File: src/rtl/rd_ctrl_v2.sv
// rd_ctrl_v2 -- read-side controller for an asynchronous FIFO (read clock domain).
//
// Sits between the dual-port RAM read port and the consumer. It synchronises
// the write Gray pointer, maintains the binary/Gray read pointers and derives
// the empty, fill-level, almost-empty and sticky underflow flags.
//
// Optional feature macro: RD_FWFT_EN
//   undefined : standard mode, rdata is the RAM output, valid the cycle after
//               an accepted rinc.
//   defined   : first-word-fall-through. A small FSM prefetches the head word
//               into an output register and rempty reflects that register.
//
// Ports:
//   r_clk, r_rst    read clock, asynchronous active-high reset
//   rinc            consumer read request
//   rempty          FIFO empty as seen by the consumer
//   ralmost_empty   rlevel <= ae_thresh
//   rlevel          words available (0 .. 2**ADDR_WIDTH)
//   ae_thresh       almost-empty threshold (quasi-static)
//   runderflow      sticky: rinc seen while rempty
//   underflow_clr   clears runderflow (a simultaneous set wins)
//   w_ptr           write Gray pointer from the write domain (asynchronous)
//   r_ptr           registered read Gray pointer to the write domain
//   raddr, ren      RAM read address / enable (synchronous RAM, 1-cycle latency)
//   mem_rdata       RAM read data
//   rdata           data to the consumer
//
// Handshake: a read is accepted in a cycle where rinc=1 and rempty=0. In
// standard mode the word appears on rdata one cycle later. In FWFT mode rdata
// already holds the head word whenever rempty=0, and rinc consumes it.
module rd_ctrl_v2 #(
    parameter int ADDR_WIDTH  = 4,
    parameter int DATA_WIDTH  = 8,
    parameter int SYNC_STAGES = 2
) (
    input  logic                  r_clk,
    input  logic                  r_rst,
    input  logic                  rinc,
    output logic                  rempty,
    output logic                  ralmost_empty,
    output logic [ADDR_WIDTH:0]   rlevel,
    input  logic [ADDR_WIDTH:0]   ae_thresh,
    output logic                  runderflow,
    input  logic                  underflow_clr,
    input  logic [ADDR_WIDTH:0]   w_ptr,
    output logic [ADDR_WIDTH:0]   r_ptr,
    output logic [ADDR_WIDTH-1:0] raddr,
    output logic                  ren,
    input  logic [DATA_WIDTH-1:0] mem_rdata,
    output logic [DATA_WIDTH-1:0] rdata
);

    localparam int PW = ADDR_WIDTH + 1;

    // Gray to binary: prefix XOR starting at the MSB.
    function automatic logic [PW-1:0] gray2bin(input logic [PW-1:0] g);
        logic [PW-1:0] b;
        b[PW-1] = g[PW-1];
        for (int i = PW - 2; i >= 0; i--) begin
            b[i] = b[i+1] ^ g[i];
        end
        return b;
    endfunction

    logic [SYNC_STAGES-1:0][PW-1:0] sync_q, sync_d;
    logic [PW-1:0] rbin_q, rbin_d;
    logic [PW-1:0] r_ptr_q, r_ptr_d;
    logic [PW-1:0] rlevel_q, rlevel_d;
    logic          int_empty_q, int_empty_d;
    logic          ralmost_empty_q, ralmost_empty_d;
    logic          runderflow_q, runderflow_d;

    logic [PW-1:0] wq;
    logic [PW-1:0] wbin;
    logic [PW-1:0] rbin_nxt;
    logic [PW-1:0] rgray_nxt;
    logic [PW-1:0] level_nxt;
    logic          pop;

    assign wq = sync_q[SYNC_STAGES-1];

    always_comb begin
        // Stage 0 samples the asynchronous pointer; later stages shift.
        sync_d = {sync_q[SYNC_STAGES-2:0], w_ptr};
        wbin      = gray2bin(wq);
        rbin_nxt  = rbin_q + {{ADDR_WIDTH{1'b0}}, pop};
        rgray_nxt = rbin_nxt ^ (rbin_nxt >> 1);
        // Modulo subtraction on the wrap-bit pointers: a full FIFO yields
        // exactly 2**ADDR_WIDTH.
        level_nxt = wbin - rbin_nxt;

        rbin_d          = rbin_nxt;
        r_ptr_d         = rgray_nxt;
        rlevel_d        = level_nxt;
        int_empty_d     = (rgray_nxt == wq);
        ralmost_empty_d = (level_nxt <= ae_thresh);
        // Set has priority over clear.
        runderflow_d    = (rinc & rempty) | (runderflow_q & ~underflow_clr);
    end

    always_ff @(posedge r_clk or posedge r_rst) begin
        if (r_rst) begin
            sync_q          <= '0;
            rbin_q          <= '0;
            r_ptr_q         <= '0;
            rlevel_q        <= '0;
            int_empty_q     <= 1'b1;
            ralmost_empty_q <= 1'b1;
            runderflow_q    <= 1'b0;
        end else begin
            sync_q          <= sync_d;
            rbin_q          <= rbin_d;
            r_ptr_q         <= r_ptr_d;
            rlevel_q        <= rlevel_d;
            int_empty_q     <= int_empty_d;
            ralmost_empty_q <= ralmost_empty_d;
            runderflow_q    <= runderflow_d;
        end
    end

    assign r_ptr         = r_ptr_q;
    assign rlevel        = rlevel_q;
    assign ralmost_empty = ralmost_empty_q;
    assign runderflow    = runderflow_q;
    // Pre-increment address: the popped word appears on mem_rdata next cycle.
    assign raddr         = rbin_q[ADDR_WIDTH-1:0];
    assign ren           = pop;

`ifdef RD_FWFT_EN
    typedef enum logic [1:0] {
        S_EMPTY = 2'd0,
        S_LOAD  = 2'd1,
        S_VALID = 2'd2
    } state_t;

    state_t                state_q;
    logic                  rempty_q;
    logic [DATA_WIDTH-1:0] rdata_q;

    // Prefetch whenever the output register is free, or refill it as the
    // consumer takes the current head word.
    always_comb begin
        pop = 1'b0;
        case (state_q)
            S_EMPTY: pop = ~int_empty_q;
            S_VALID: pop = rinc & ~int_empty_q;
            default: pop = 1'b0;
        endcase
    end

    always_ff @(posedge r_clk or posedge r_rst) begin
        if (r_rst) begin
            state_q  <= S_EMPTY;
            rempty_q <= 1'b1;
            rdata_q  <= '0;
        end else begin
            case (state_q)
                S_EMPTY: begin
                    if (!int_empty_q) begin
                        state_q <= S_LOAD;
                    end
                end
                S_LOAD: begin
                    // RAM output for the word popped last cycle is valid now.
                    rdata_q  <= mem_rdata;
                    rempty_q <= 1'b0;
                    state_q  <= S_VALID;
                end
                S_VALID: begin
                    if (rinc) begin
                        rempty_q <= 1'b1;
                        state_q  <= int_empty_q ? S_EMPTY : S_LOAD;
                    end
                end
                default: begin
                    state_q  <= S_EMPTY;
                    rempty_q <= 1'b1;
                end
            endcase
        end
    end

    assign rempty = rempty_q;
    assign rdata  = rdata_q;
`else
    always_comb begin
        pop = rinc & ~int_empty_q;
    end

    assign rempty = int_empty_q;
    assign rdata  = mem_rdata;
`endif

endmodule

File: config.mk
export PLATFORM = ihp-sg13g2
export DESIGN_NAME = rd_ctrl_v2
export DESIGN_NICKNAME = d
export VERILOG_FILES = /design/src/rtl/rd_ctrl_v2.sv
export SDC_FILE = /design/constraint.sdc
export NUM_CORES = 1
export LEC_CHECK = 0
export ABC_AREA = 1
export BUFFER_PORTS_ARGS = -buffer_cell sg13g2_buf_1
export CAP_MARGIN = 40
export CORE_ASPECT_RATIO = 1.25
export CORE_UTILIZATION = 47
export DETAILED_ROUTE_END_ITERATION = 10
export PLACE_DENSITY = 0.76
export SETUP_SLACK_MARGIN = 0.15
export SYNTH_ARGS = -nofsm -noshare
export SYNTH_HDL_FRONTEND = slang
export SYNTH_SLANG_ARGS = --single-unit
File: constraint.sdc
create_clock -name r_clk -period 3.87 [get_ports r_clk]
set_clock_uncertainty 0.05 [all_clocks]
set_input_delay 0.387 -clock r_clk [delete_from_list [all_inputs] [get_ports r_clk]]
set_output_delay 0.387 -clock r_clk [all_outputs]
set_load 0.05 [all_outputs]
Word-level counts from Yosys, hierarchy flattened
Cells that the tools add are included.
{"block": "totals", "word_cells": 23, "in_bits": 22, "reg_bits": 28, "output_inout_bits": 26}
{"block": "classes", "n_addsub": 2, "n_bitwise": 11, "n_eq_ne": 1, "order_cmp": 1}
{"op": "adder 5 x 1 -> 5 bit", "n": 1}
{"op": "== test 5 bit", "n": 1}
{"op": "less-or-equal comparator 5 bit", "n": 1}
{"op": "subtractor 5 bit", "n": 1}
{"op": "XOR 5 x 4 -> 5 bit", "n": 1}
{"op": "XOR 1 bit", "n": 4}
{"op": "AND 1 bit", "n": 3}
{"op": "NOT 1 bit", "n": 2}
{"op": "OR 1 bit", "n": 1}

Logic depth before layout (Yosys ltp)
Gate-level depths: netlist of the first run.
{"block": "depth", "depth_word": 6, "ltp_mapped": 18, "ltp_nobuf": 18}

Worst setup path before layout of the first run
Ideal clock, no wire load.
{"block": "synth_path", "kind": "input to register", "startpoint": "input port rinc", "endpoint": "register ralmost_empty_q, in the netlist ralmost_empty", "t_arrival_ps": 1389, "required_ps": 3702, "n_path_buf": 0, "cell_stages": 13, "slack_ps": 2312, "setup_ps": 118, "cell_sequence": "nand2_2 -> nor2_2 -> inv_1 -> nor2_1 -> nand2_1 -> nand2b_1 -> nand2_1 -> xnor2_1 -> nand3_1 -> nand3b_1 -> nand3_1 -> nand2_2 -> nand2_2"}
{"block": "synth_via", "elab_chain_cells": 4}
{"element": "start: declaration", "line_no": "38", "text": "input logic rinc,"}
{"element": "AND 1 bit", "line_no": "187", "text": "pop = rinc & ~int_empty_q;"}
{"element": "adder 5 x 1 -> 5 bit", "line_no": "86", "text": "rbin_nxt = rbin_q + {{ADDR_WIDTH{1'b0}}, pop};"}
{"element": "subtractor 5 bit", "line_no": "90", "text": "level_nxt = wbin - rbin_nxt;"}
{"element": "less-or-equal comparator 5 bit", "line_no": "96", "text": "ralmost_empty_d = (level_nxt <= ae_thresh);"}
{"element": "end signal: assignment", "line_no": "116", "text": "ralmost_empty_q <= ralmost_empty_d;"}
{"element": "end: declaration", "line_no": "70", "text": "logic ralmost_empty_q, ralmost_empty_d;"}
Every way passes these cells.

Final worst setup path of the first run
{"block": "layout_path", "startpoint": "input port rinc", "endpoint": "register ralmost_empty_q, in the netlist ralmost_empty"}
{"block": "layout_via", "elab_chain_cells": 4}
{"element": "AND 1 bit", "line_no": "187"}
{"element": "adder 5 x 1 -> 5 bit", "line_no": "86"}
{"element": "subtractor 5 bit", "line_no": "90"}
{"element": "net level_nxt[4]", "line_no": "77", "text": "logic [PW-1:0] level_nxt;"}
{"element": "less-or-equal comparator 5 bit", "line_no": "96"}
The timed path passes the listed nets, and every way through them passes these cells.

==> flow_metrics.env, run 1 <==
export IMPL_ir_drop_mv=2.957
export IMPL_maxSlewViolCount=0
export IMPL_start_kind="primary input"
export IMPL_num_tap_cells=0
export IMPL_worstSetupPathType="in -> reg"
export IMPL_cts_root_buf="buf_4"
export IMPL_multi_input_area_um2=831.0
export IMPL_pwr_density_cell_nw_per_um2=446.1
export IMPL_cap_violations=0
export IMPL_yosysSeqAreaShare_pct=56.29
export IMPL_pwr_share_comb_pct=45.2
export IMPL_antenna_found_initial=0
export IMPL_htree_num_levels=2
export IMPL_metal2_length_um=2167
export IMPL_cts_buffers=5
export IMPL_critPathMaxStageDelay_ps=200
export IMPL_fp_dieW_um=98.24
export IMPL_required_ps=3900
export IMPL_ys_ff_latch=27
export IMPL_holdCritPathClass="reg -> reg"
export IMPL_yosysWarningCount=1
export IMPL_final_cell_mix="34 x buf_1, 27 x dfrbpq_1, 23 x inv_1, 23 x nand2_1, 19 x nand3_1"
export IMPL_cts_resized=0
export IMPL_first_pass_iters=4
export IMPL_start_util_pct=49.43
export IMPL_drt_iter0_markers=58
export IMPL_core_area_um2=4754
export IMPL_viasPerCell=5.167
export IMPL_insertion_delay_ps=200
export IMPL_dr_wl_metal3_um=1293
export IMPL_intPower_uw=721.2
export IMPL_cpMaxStageDelayCell="xnor2_1"
export IMPL_tritoncts="built"
export IMPL_diodes=0
export IMPL_final_hold_violation_count=0
export IMPL_grt_overflow_total=0
export IMPL_p_switching_uw=445.7
export IMPL_drt_wl_total_um=3538
export IMPL_metal4_length_um=76
export IMPL_syn_avg_cell_area_um2=16.55
export IMPL_vias=899
export IMPL_cts_setup_buffers=0
export IMPL_finalSetupTns_ps=0
export IMPL_finalPower_mw=1.167
export IMPL_arrival_ps=1760
export IMPL_final_common_cell="buf_1"
export IMPL_period_share_pct=44.52
export IMPL_post_route_util_pct=55.04
export IMPL_netlist_area_um2=2350
export IMPL_fp_dieH_um=114.1
export IMPL_grt_pass1_vias=931
export IMPL_fmax_mhz=580.4
export IMPL_drv_fanout=0
export IMPL_areaGrowthSynthToFinish_pct=11.35
export IMPL_power_leakage_nw=144.4
export IMPL_use_metal4_pct=0
export IMPL_synthCells=142
export IMPL_swShare_pct=38.19
export IMPL_ant_nets=0
export IMPL_grtUsagemetal3_pct=6.152
export IMPL_crit_family="simple AND/OR/NAND/NOR gates"
export IMPL_nFillCells=272
export IMPL_nets=197
export IMPL_setup_viol=0
export IMPL_wire_per_inst_um=20.33
export IMPL_post_route_min_period_ps=1723
export IMPL_dieArea_um2=11200
export IMPL_grtUsagemetal2_pct=13.97
export IMPL_path_clk_slew_ps=50
export IMPL_cts_hold_buffers_added=0
export IMPL_cp_common_cell="nand2_1"
export IMPL_grt_first_pass_wirelength_um=5781
export IMPL_drive_gt1_share_pct=12.07
export IMPL_status="complete, no violations"
export IMPL_path_cells="buf_1 -> nand2_2 -> nor2_2 -> inv_1 -> nor2_1 -> nand2_1 -> nand2b_1 -> nand2_1 -> xnor2_1 -> nand3_1 -> nand2_1 -> nand2_1 -> nand2_1 -> nand2b_2 -> nand2_2"
export IMPL_gr_usage_all_layers_pct=4.765
export IMPL_crit_fanout=4
export IMPL_critPathBufInv=2
export IMPL_io_buffers=31
export IMPL_place_gp_congestion=0.4660
export IMPL_fin_hold_ws_ps=144.1
export IMPL_drc=0
export IMPL_power_share_clock_pct=9.0
export IMPL_hpwl_um=2975
export IMPL_num_rows=20
export IMPL_clock_sinks=27
export IMPL_grt_max_degree=9
export IMPL_ys_types=19
export IMPL_maxSlewHeadroom_pct=90.97
export IMPL_rsz0062_at_grt="no"
export IMPL_grt_busiest_layer="Metal2"
export IMPL_seqPwrFrac_pct=45.8
export IMPL_final_seq_area_um2=1323
export IMPL_syn_nets=164
export IMPL_io_pins=48
export IMPL_clock_path_buffers=2
export IMPL_tightestPinTransition_ps=226.4
export IMPL_end_kind="register"
## cell type report
type	instances	area share [%]
Clock inverter	1	0.2080
Inverter	24	5.270
Timing Repair Buffer	34	9.431
Multi-Input combinational cell	83	31.76
Sequential cell	27	50.55
Clock buffer	5	2.774
## per-stage QoR
stage                     instances  cell area, µm²  worst slack (ps)
after floorplan                 142            2350              2312
after global placement          168            2538              2080
after detailed placement        168            2538              1980
after CTS                       174            2616              2186
after global routing            174            2616              1962
final                           174            2616              2147
## kinds of logic (layout without fill, tap and decap cells)
logic type | Yosys count | in the layout | synth area share [%]
flip-flops | 27 | 27 | 56.29
buffers and inverters | 32 | 64 | 8.340
AO/OA/AOI/OAI | 2 | 2 | 1.004
XOR/XNOR | 16 | 16 | 9.884
AND/OR/NAND/NOR | 65 | 65 | 24.48
## worst paths after layout
| kind | from | endpoint | slack, ps | cells past startpoint |
|---|---|---|---|---|
| min | sync_d[8]$_DFF_PP0_ | wq[3]$_DFF_PP0_ | 140 | 0 |
| min in group asynchronous | r_rst | rlevel[1]$_DFF_PP0_ | 470 | 2 |
| min reg2reg | sync_d[8]$_DFF_PP0_ | wq[3]$_DFF_PP0_ | 140 | 0 |
| max | rinc | ralmost_empty$_DFF_PP1_ | 2150 | 15 |
| max in group asynchronous | r_rst | wq[4]$_DFF_PP0_ | 2800 | 4 |
| max reg2reg | rempty$_DFF_PP1_ | ralmost_empty$_DFF_PP1_ | 2200 | 14 |
## worst reg2reg max path, stage delays in order (launching register included)
cell and delay [ps]:
dfrbpq_1 200, nand2_2 80, nor2_2 70, inv_1 40
nor2_1 120, nand2_1 100, nand2b_1 80, nand2_1 160
xnor2_1 200, nand3_1 180, nand2_1 60, nand2_1 70
nand2_1 70, nand2b_2 50, nand2_2 30
## registers in the layout, summed over array words and instances (netlist names)
signal         count
r_ptr              5
rlevel             5
sync_d             5
wq                 5
rbin_q             4
ralmost_empty      1
rempty             1
runderflow         1
## cells in the mapped netlist (all sizes together)
library cell / number / area (µm²)
or2: 1 / 9.072
nand4: 1 / 10.89
inv: 24 / 137.9
a21oi: 1 / 14.52
nand2b: 5 / 50.80
buf: 8 / 58.06
nand2: 34 / 286.7
xnor2: 14 / 203.2
nor2: 4 / 32.66
nand3: 19 / 172.4
nand3b: 1 / 12.70
o21ai: 1 / 9.072
xor2: 2 / 29.03
dfrbpq: 27 / 1323
## power by group through the flow
stage | clock network, mW | registers [mW] | logic, mW
after floorplan | 0 | 0.664 | 0.301
after global routing | 0.119 | 0.541 | 0.580
final | 0.105 | 0.534 | 0.528
after detailed placement | 0 | 0.540 | 0.531
after global placement | 0 | 0.537 | 0.513
after CTS | 0.110 | 0.535 | 0.533
## metal layers
| layer | vias to the layer above | part of all wire [%] |
|---|---|---|
| Metal2 | 367 | 61 |
| Metal3 | 18 | 37 |
| Metal4 | 0 | 2.1 |
| Metal1 | 514 | - |
| Metal5 | - | 0 |
No activity file was read; power rests on OpenSTA's default activity.
==> inputs of run 2 (changes only) <==
--- a/config.mk
+++ b/config.mk
@@ -5,13 +5,13 @@
 export SDC_FILE = /design/constraint.sdc
 export NUM_CORES = 1
 export LEC_CHECK = 0
-export ABC_AREA = 1
+export ABC_AREA = 0
 export BUFFER_PORTS_ARGS = -buffer_cell sg13g2_buf_1
 export CAP_MARGIN = 40
 export CORE_ASPECT_RATIO = 1.25
 export CORE_UTILIZATION = 47
 export DETAILED_ROUTE_END_ITERATION = 10
-export PLACE_DENSITY = 0.76
+export PLACE_DENSITY = 0.72
 export SETUP_SLACK_MARGIN = 0.15
 export SYNTH_ARGS = -nofsm -noshare
 export SYNTH_HDL_FRONTEND = slang
==> constraint.sdc (replaced) <==
create_clock -name r_clk -period 1.8 [get_ports r_clk]
set_clock_uncertainty 0.05 [all_clocks]
set_input_delay 0.18 -clock r_clk [delete_from_list [all_inputs] [get_ports r_clk]]
set_output_delay 0.18 -clock r_clk [all_outputs]
set_load 0.05 [all_outputs]
==> flow_metrics.env, run 2 <==
export IMPL_status="complete, no violations"
export IMPL_power_share_clock_pct=7.9
export IMPL_syn_nets=204
export IMPL_yosysWarningCount=1
export IMPL_setup_viol=0
export IMPL_maxSlewViolCount=0
export IMPL_holdCritPathClass="in -> reg"
export IMPL_num_tap_cells=0
export IMPL_rsz0062_at_grt="yes"
export IMPL_netlist_area_um2=3065
export IMPL_p_switching_mw=1.102
export IMPL_end_kind="register"
export IMPL_drt_iter0_markers=92
export IMPL_nFillCells=342
export IMPL_ys_ff_latch=27
export IMPL_grt_max_degree=9
export IMPL_worstSetupPathType="reg -> reg"
export IMPL_yosysMostFrequentCell="dfrbpq_1"
export IMPL_ir_drop_mv=4.549
export IMPL_synth_area_leaders="dfrbpq_1 43%, xnor2_1 9.9%, mux2_1 3.0%"
export IMPL_final_common_cell="buf_1"
export IMPL_fp_dieW_um=107.2
export IMPL_hold_depth=1
export IMPL_synth_ff_type="dfrbpq_1"
export IMPL_synthCells=182
export IMPL_path_clk_slew_ps=50
export IMPL_place_gp_congestion=0.4686
export IMPL_grt_first_pass_wirelength_um=8244
export IMPL_antenna_found_initial=0
export IMPL_dieArea_um2=13430
export IMPL_cts_buffers=5
export IMPL_crit_fanout=6
export IMPL_drive_gt1_share_pct=11.79
export IMPL_clock_sinks=27
export IMPL_final_hold_violation_count=0
export IMPL_num_rows=23
export IMPL_insertion_delay_ps=190
export IMPL_fin_cells=246
export IMPL_finalSetupTns_ps=0
export IMPL_final_cell_mix="62 x buf_1, 23 x dfrbpq_1, 21 x xnor2_1"
export IMPL_tritoncts="built"
export IMPL_arrival_ps=1600
export IMPL_reg2regPathDepth=10
export IMPL_io_buffers=31
export IMPL_fp_dieH_um=125.3
export IMPL_intPower_mw=1.792
export IMPL_grt_overflow_total=0
export IMPL_start_util_pct=49.29
export IMPL_post_route_min_period_ps=1589
export IMPL_yosysTopAreaCellShare_pct=43.16
export IMPL_first_pass_iters=4
export IMPL_critPathMaxStageDelay_ps=200
export IMPL_swShare_pct=38.07
export IMPL_io_pins=48
export IMPL_tightestPinTransition_ps=222.4
export IMPL_drv_fanout=0
export IMPL_hpwl_um=4135
export IMPL_placedCellCount=225
export IMPL_critPathBufInv=2
export IMPL_areaGrowthSynthToFinish_pct=16.76
export IMPL_synth_commonest_cells="27 x dfrbpq_1, 21 x xnor2_1, 12 x inv_1, 11 x buf_1, 9 x nand2_1"
export IMPL_crit_family="compound AO/OA/AOI/OAI gates"
export IMPL_post_route_util_pct=57.54
export IMPL_gr_usage_all_layers_pct=5.418
export IMPL_syn_avg_cell_area_um2=16.84
export IMPL_viasPerCell=5.707
export IMPL_fin_hold_ws_ps=19.93
export IMPL_seqPwrFrac_pct=40.6
export IMPL_cpMaxStageDelayCell="dfrbpq_2"
export IMPL_ys_types=38
export IMPL_pwr_density_cell_nw_per_um2=808.6
export IMPL_cp_common_cell="o21ai_1"
export IMPL_path_cells="xnor2_1 -> buf_4 -> xor2_1 -> buf_1 -> nor3_1 -> o21ai_1 -> and4_1 -> a221oi_1 -> o21ai_1 -> a22oi_1"
export IMPL_ant_nets=0
export IMPL_start_kind="register"
export IMPL_fmax_mhz=629.2
export IMPL_wire_per_inst_um=20.91
export IMPL_diodes=0
export IMPL_required_ps=1810
export IMPL_yosysSeqAreaShare_pct=43.16
export IMPL_clock_path_buffers=2
export IMPL_grt_pass1_vias=1416
export IMPL_period_share_pct=88.30
export IMPL_yosysTopAreaCell="dfrbpq_1"
export IMPL_nets=268
export IMPL_power_leakage_nw=184.2
export IMPL_htree_num_levels=2
export IMPL_vias=1404
export IMPL_drt_wl_total_um=5145
export IMPL_cts_root_buf="buf_4"
export IMPL_cap_violations=0
export IMPL_worst_path_stages=10
export IMPL_maxSlewHeadroom_pct=91.13
export IMPL_drc=0
export IMPL_pwr_share_comb_pct=51.5
export IMPL_core_area_um2=6218
[run 2: area by class of cell]
| class | instances | area (µm²) | area share (%) |
|---|---|---|---|
| Clock inverter | 1 | 5.443 | 0.1521 |
| Inverter | 15 | 92.53 | 2.586 |
| Sequential cell | 27 | 1330 | 37.17 |
| Clock buffer | 6 | 79.83 | 2.231 |
| Timing Repair Buffer | 72 | 577.0 | 16.13 |
| Multi-Input combinational cell | 125 | 1493 | 41.73 |
[run 2: worst paths after layout]
check | endpoint | slack [ps] | start
worst max-delay path | ralmost_empty$_DFF_PP1_ | 210 | wq[3]$_DFF_PP0_
worst min-delay path | sync_d[7]$_DFF_PP0_ | 20 | w_ptr[2]
worst max register to register | ralmost_empty$_DFF_PP1_ | 210 | wq[3]$_DFF_PP0_
worst min register to register | wq[4]$_DFF_PP0_ | 150 | sync_d[9]$_DFF_PP0_
max in group asynchronous | rlevel[2]$_DFF_PP0_ | 1140 | r_rst
min in group asynchronous | rempty$_DFF_PP1_ | 280 | r_rst
[run 2: metal layers]
layer   global-route usage [%]  routed length [µm]
Metal2                   13.56                2866
Metal3                   8.408                2124
Metal4                  0.2080                 154
Metal5                       0                   0
[run 2: worst register-to-register path: cells and delay by family, from the launching register on]
| kind | cells | stage delay, ps |
|---|---|---|
| AOI/OAI and AO/OA | 4 | 450 |
| DFF | 1 | 200 |
| buffers and inverters | 2 | 270 |
| and+or+nand+nor | 2 | 210 |
| xor gates and xnor gates | 2 | 280 |
[run 2: through the flow]
stage | setup WS, ps | total power, mW | cell area (µm²)
6_report | 210.6 | 2.893 | 3578
5_1_grt | 92.17 | 3.083 | 3578
4_1_cts | 153.3 | 2.871 | 3435
3_5_place_dp | 75.50 | 2.613 | 3317
3_3_place_gp | 103.9 | 2.603 | 3317
2_1_floorplan | 209.7 | 2.303 | 3068
[run 2: repair_timing]
action	CTS	global route
gates resized for setup	1	11
hold buffers	0	4
endpoints found under the hold margin	0	4
pin swaps	3	9
endpoints found under the setup margin	1	2
setup buffers	4	6
[run 2: power by group through the flow]
stage / registers, mW / clock network (mW) / logic, mW
6_report: 1.18 / 0.229 / 1.49
5_1_grt: 1.19 / 0.260 / 1.63
4_1_cts: 1.17 / 0.239 / 1.46
3_5_place_dp: 1.19 / 0 / 1.43
3_3_place_gp: 1.18 / 0 / 1.42
2_1_floorplan: 1.45 / 0 / 0.852
[run 2: logic make-up after synthesis]
logic type / after synthesis / synth area share (%)
AO/OA/AOI/OAI: 22 / 8.049
multiplexers: 8 / 5.506
flip-flops: 27 / 43.16
AND/OR/NAND/NOR: 68 / 21.91
buffers and inverters: 30 / 8.585
XOR/XNOR: 27 / 12.79
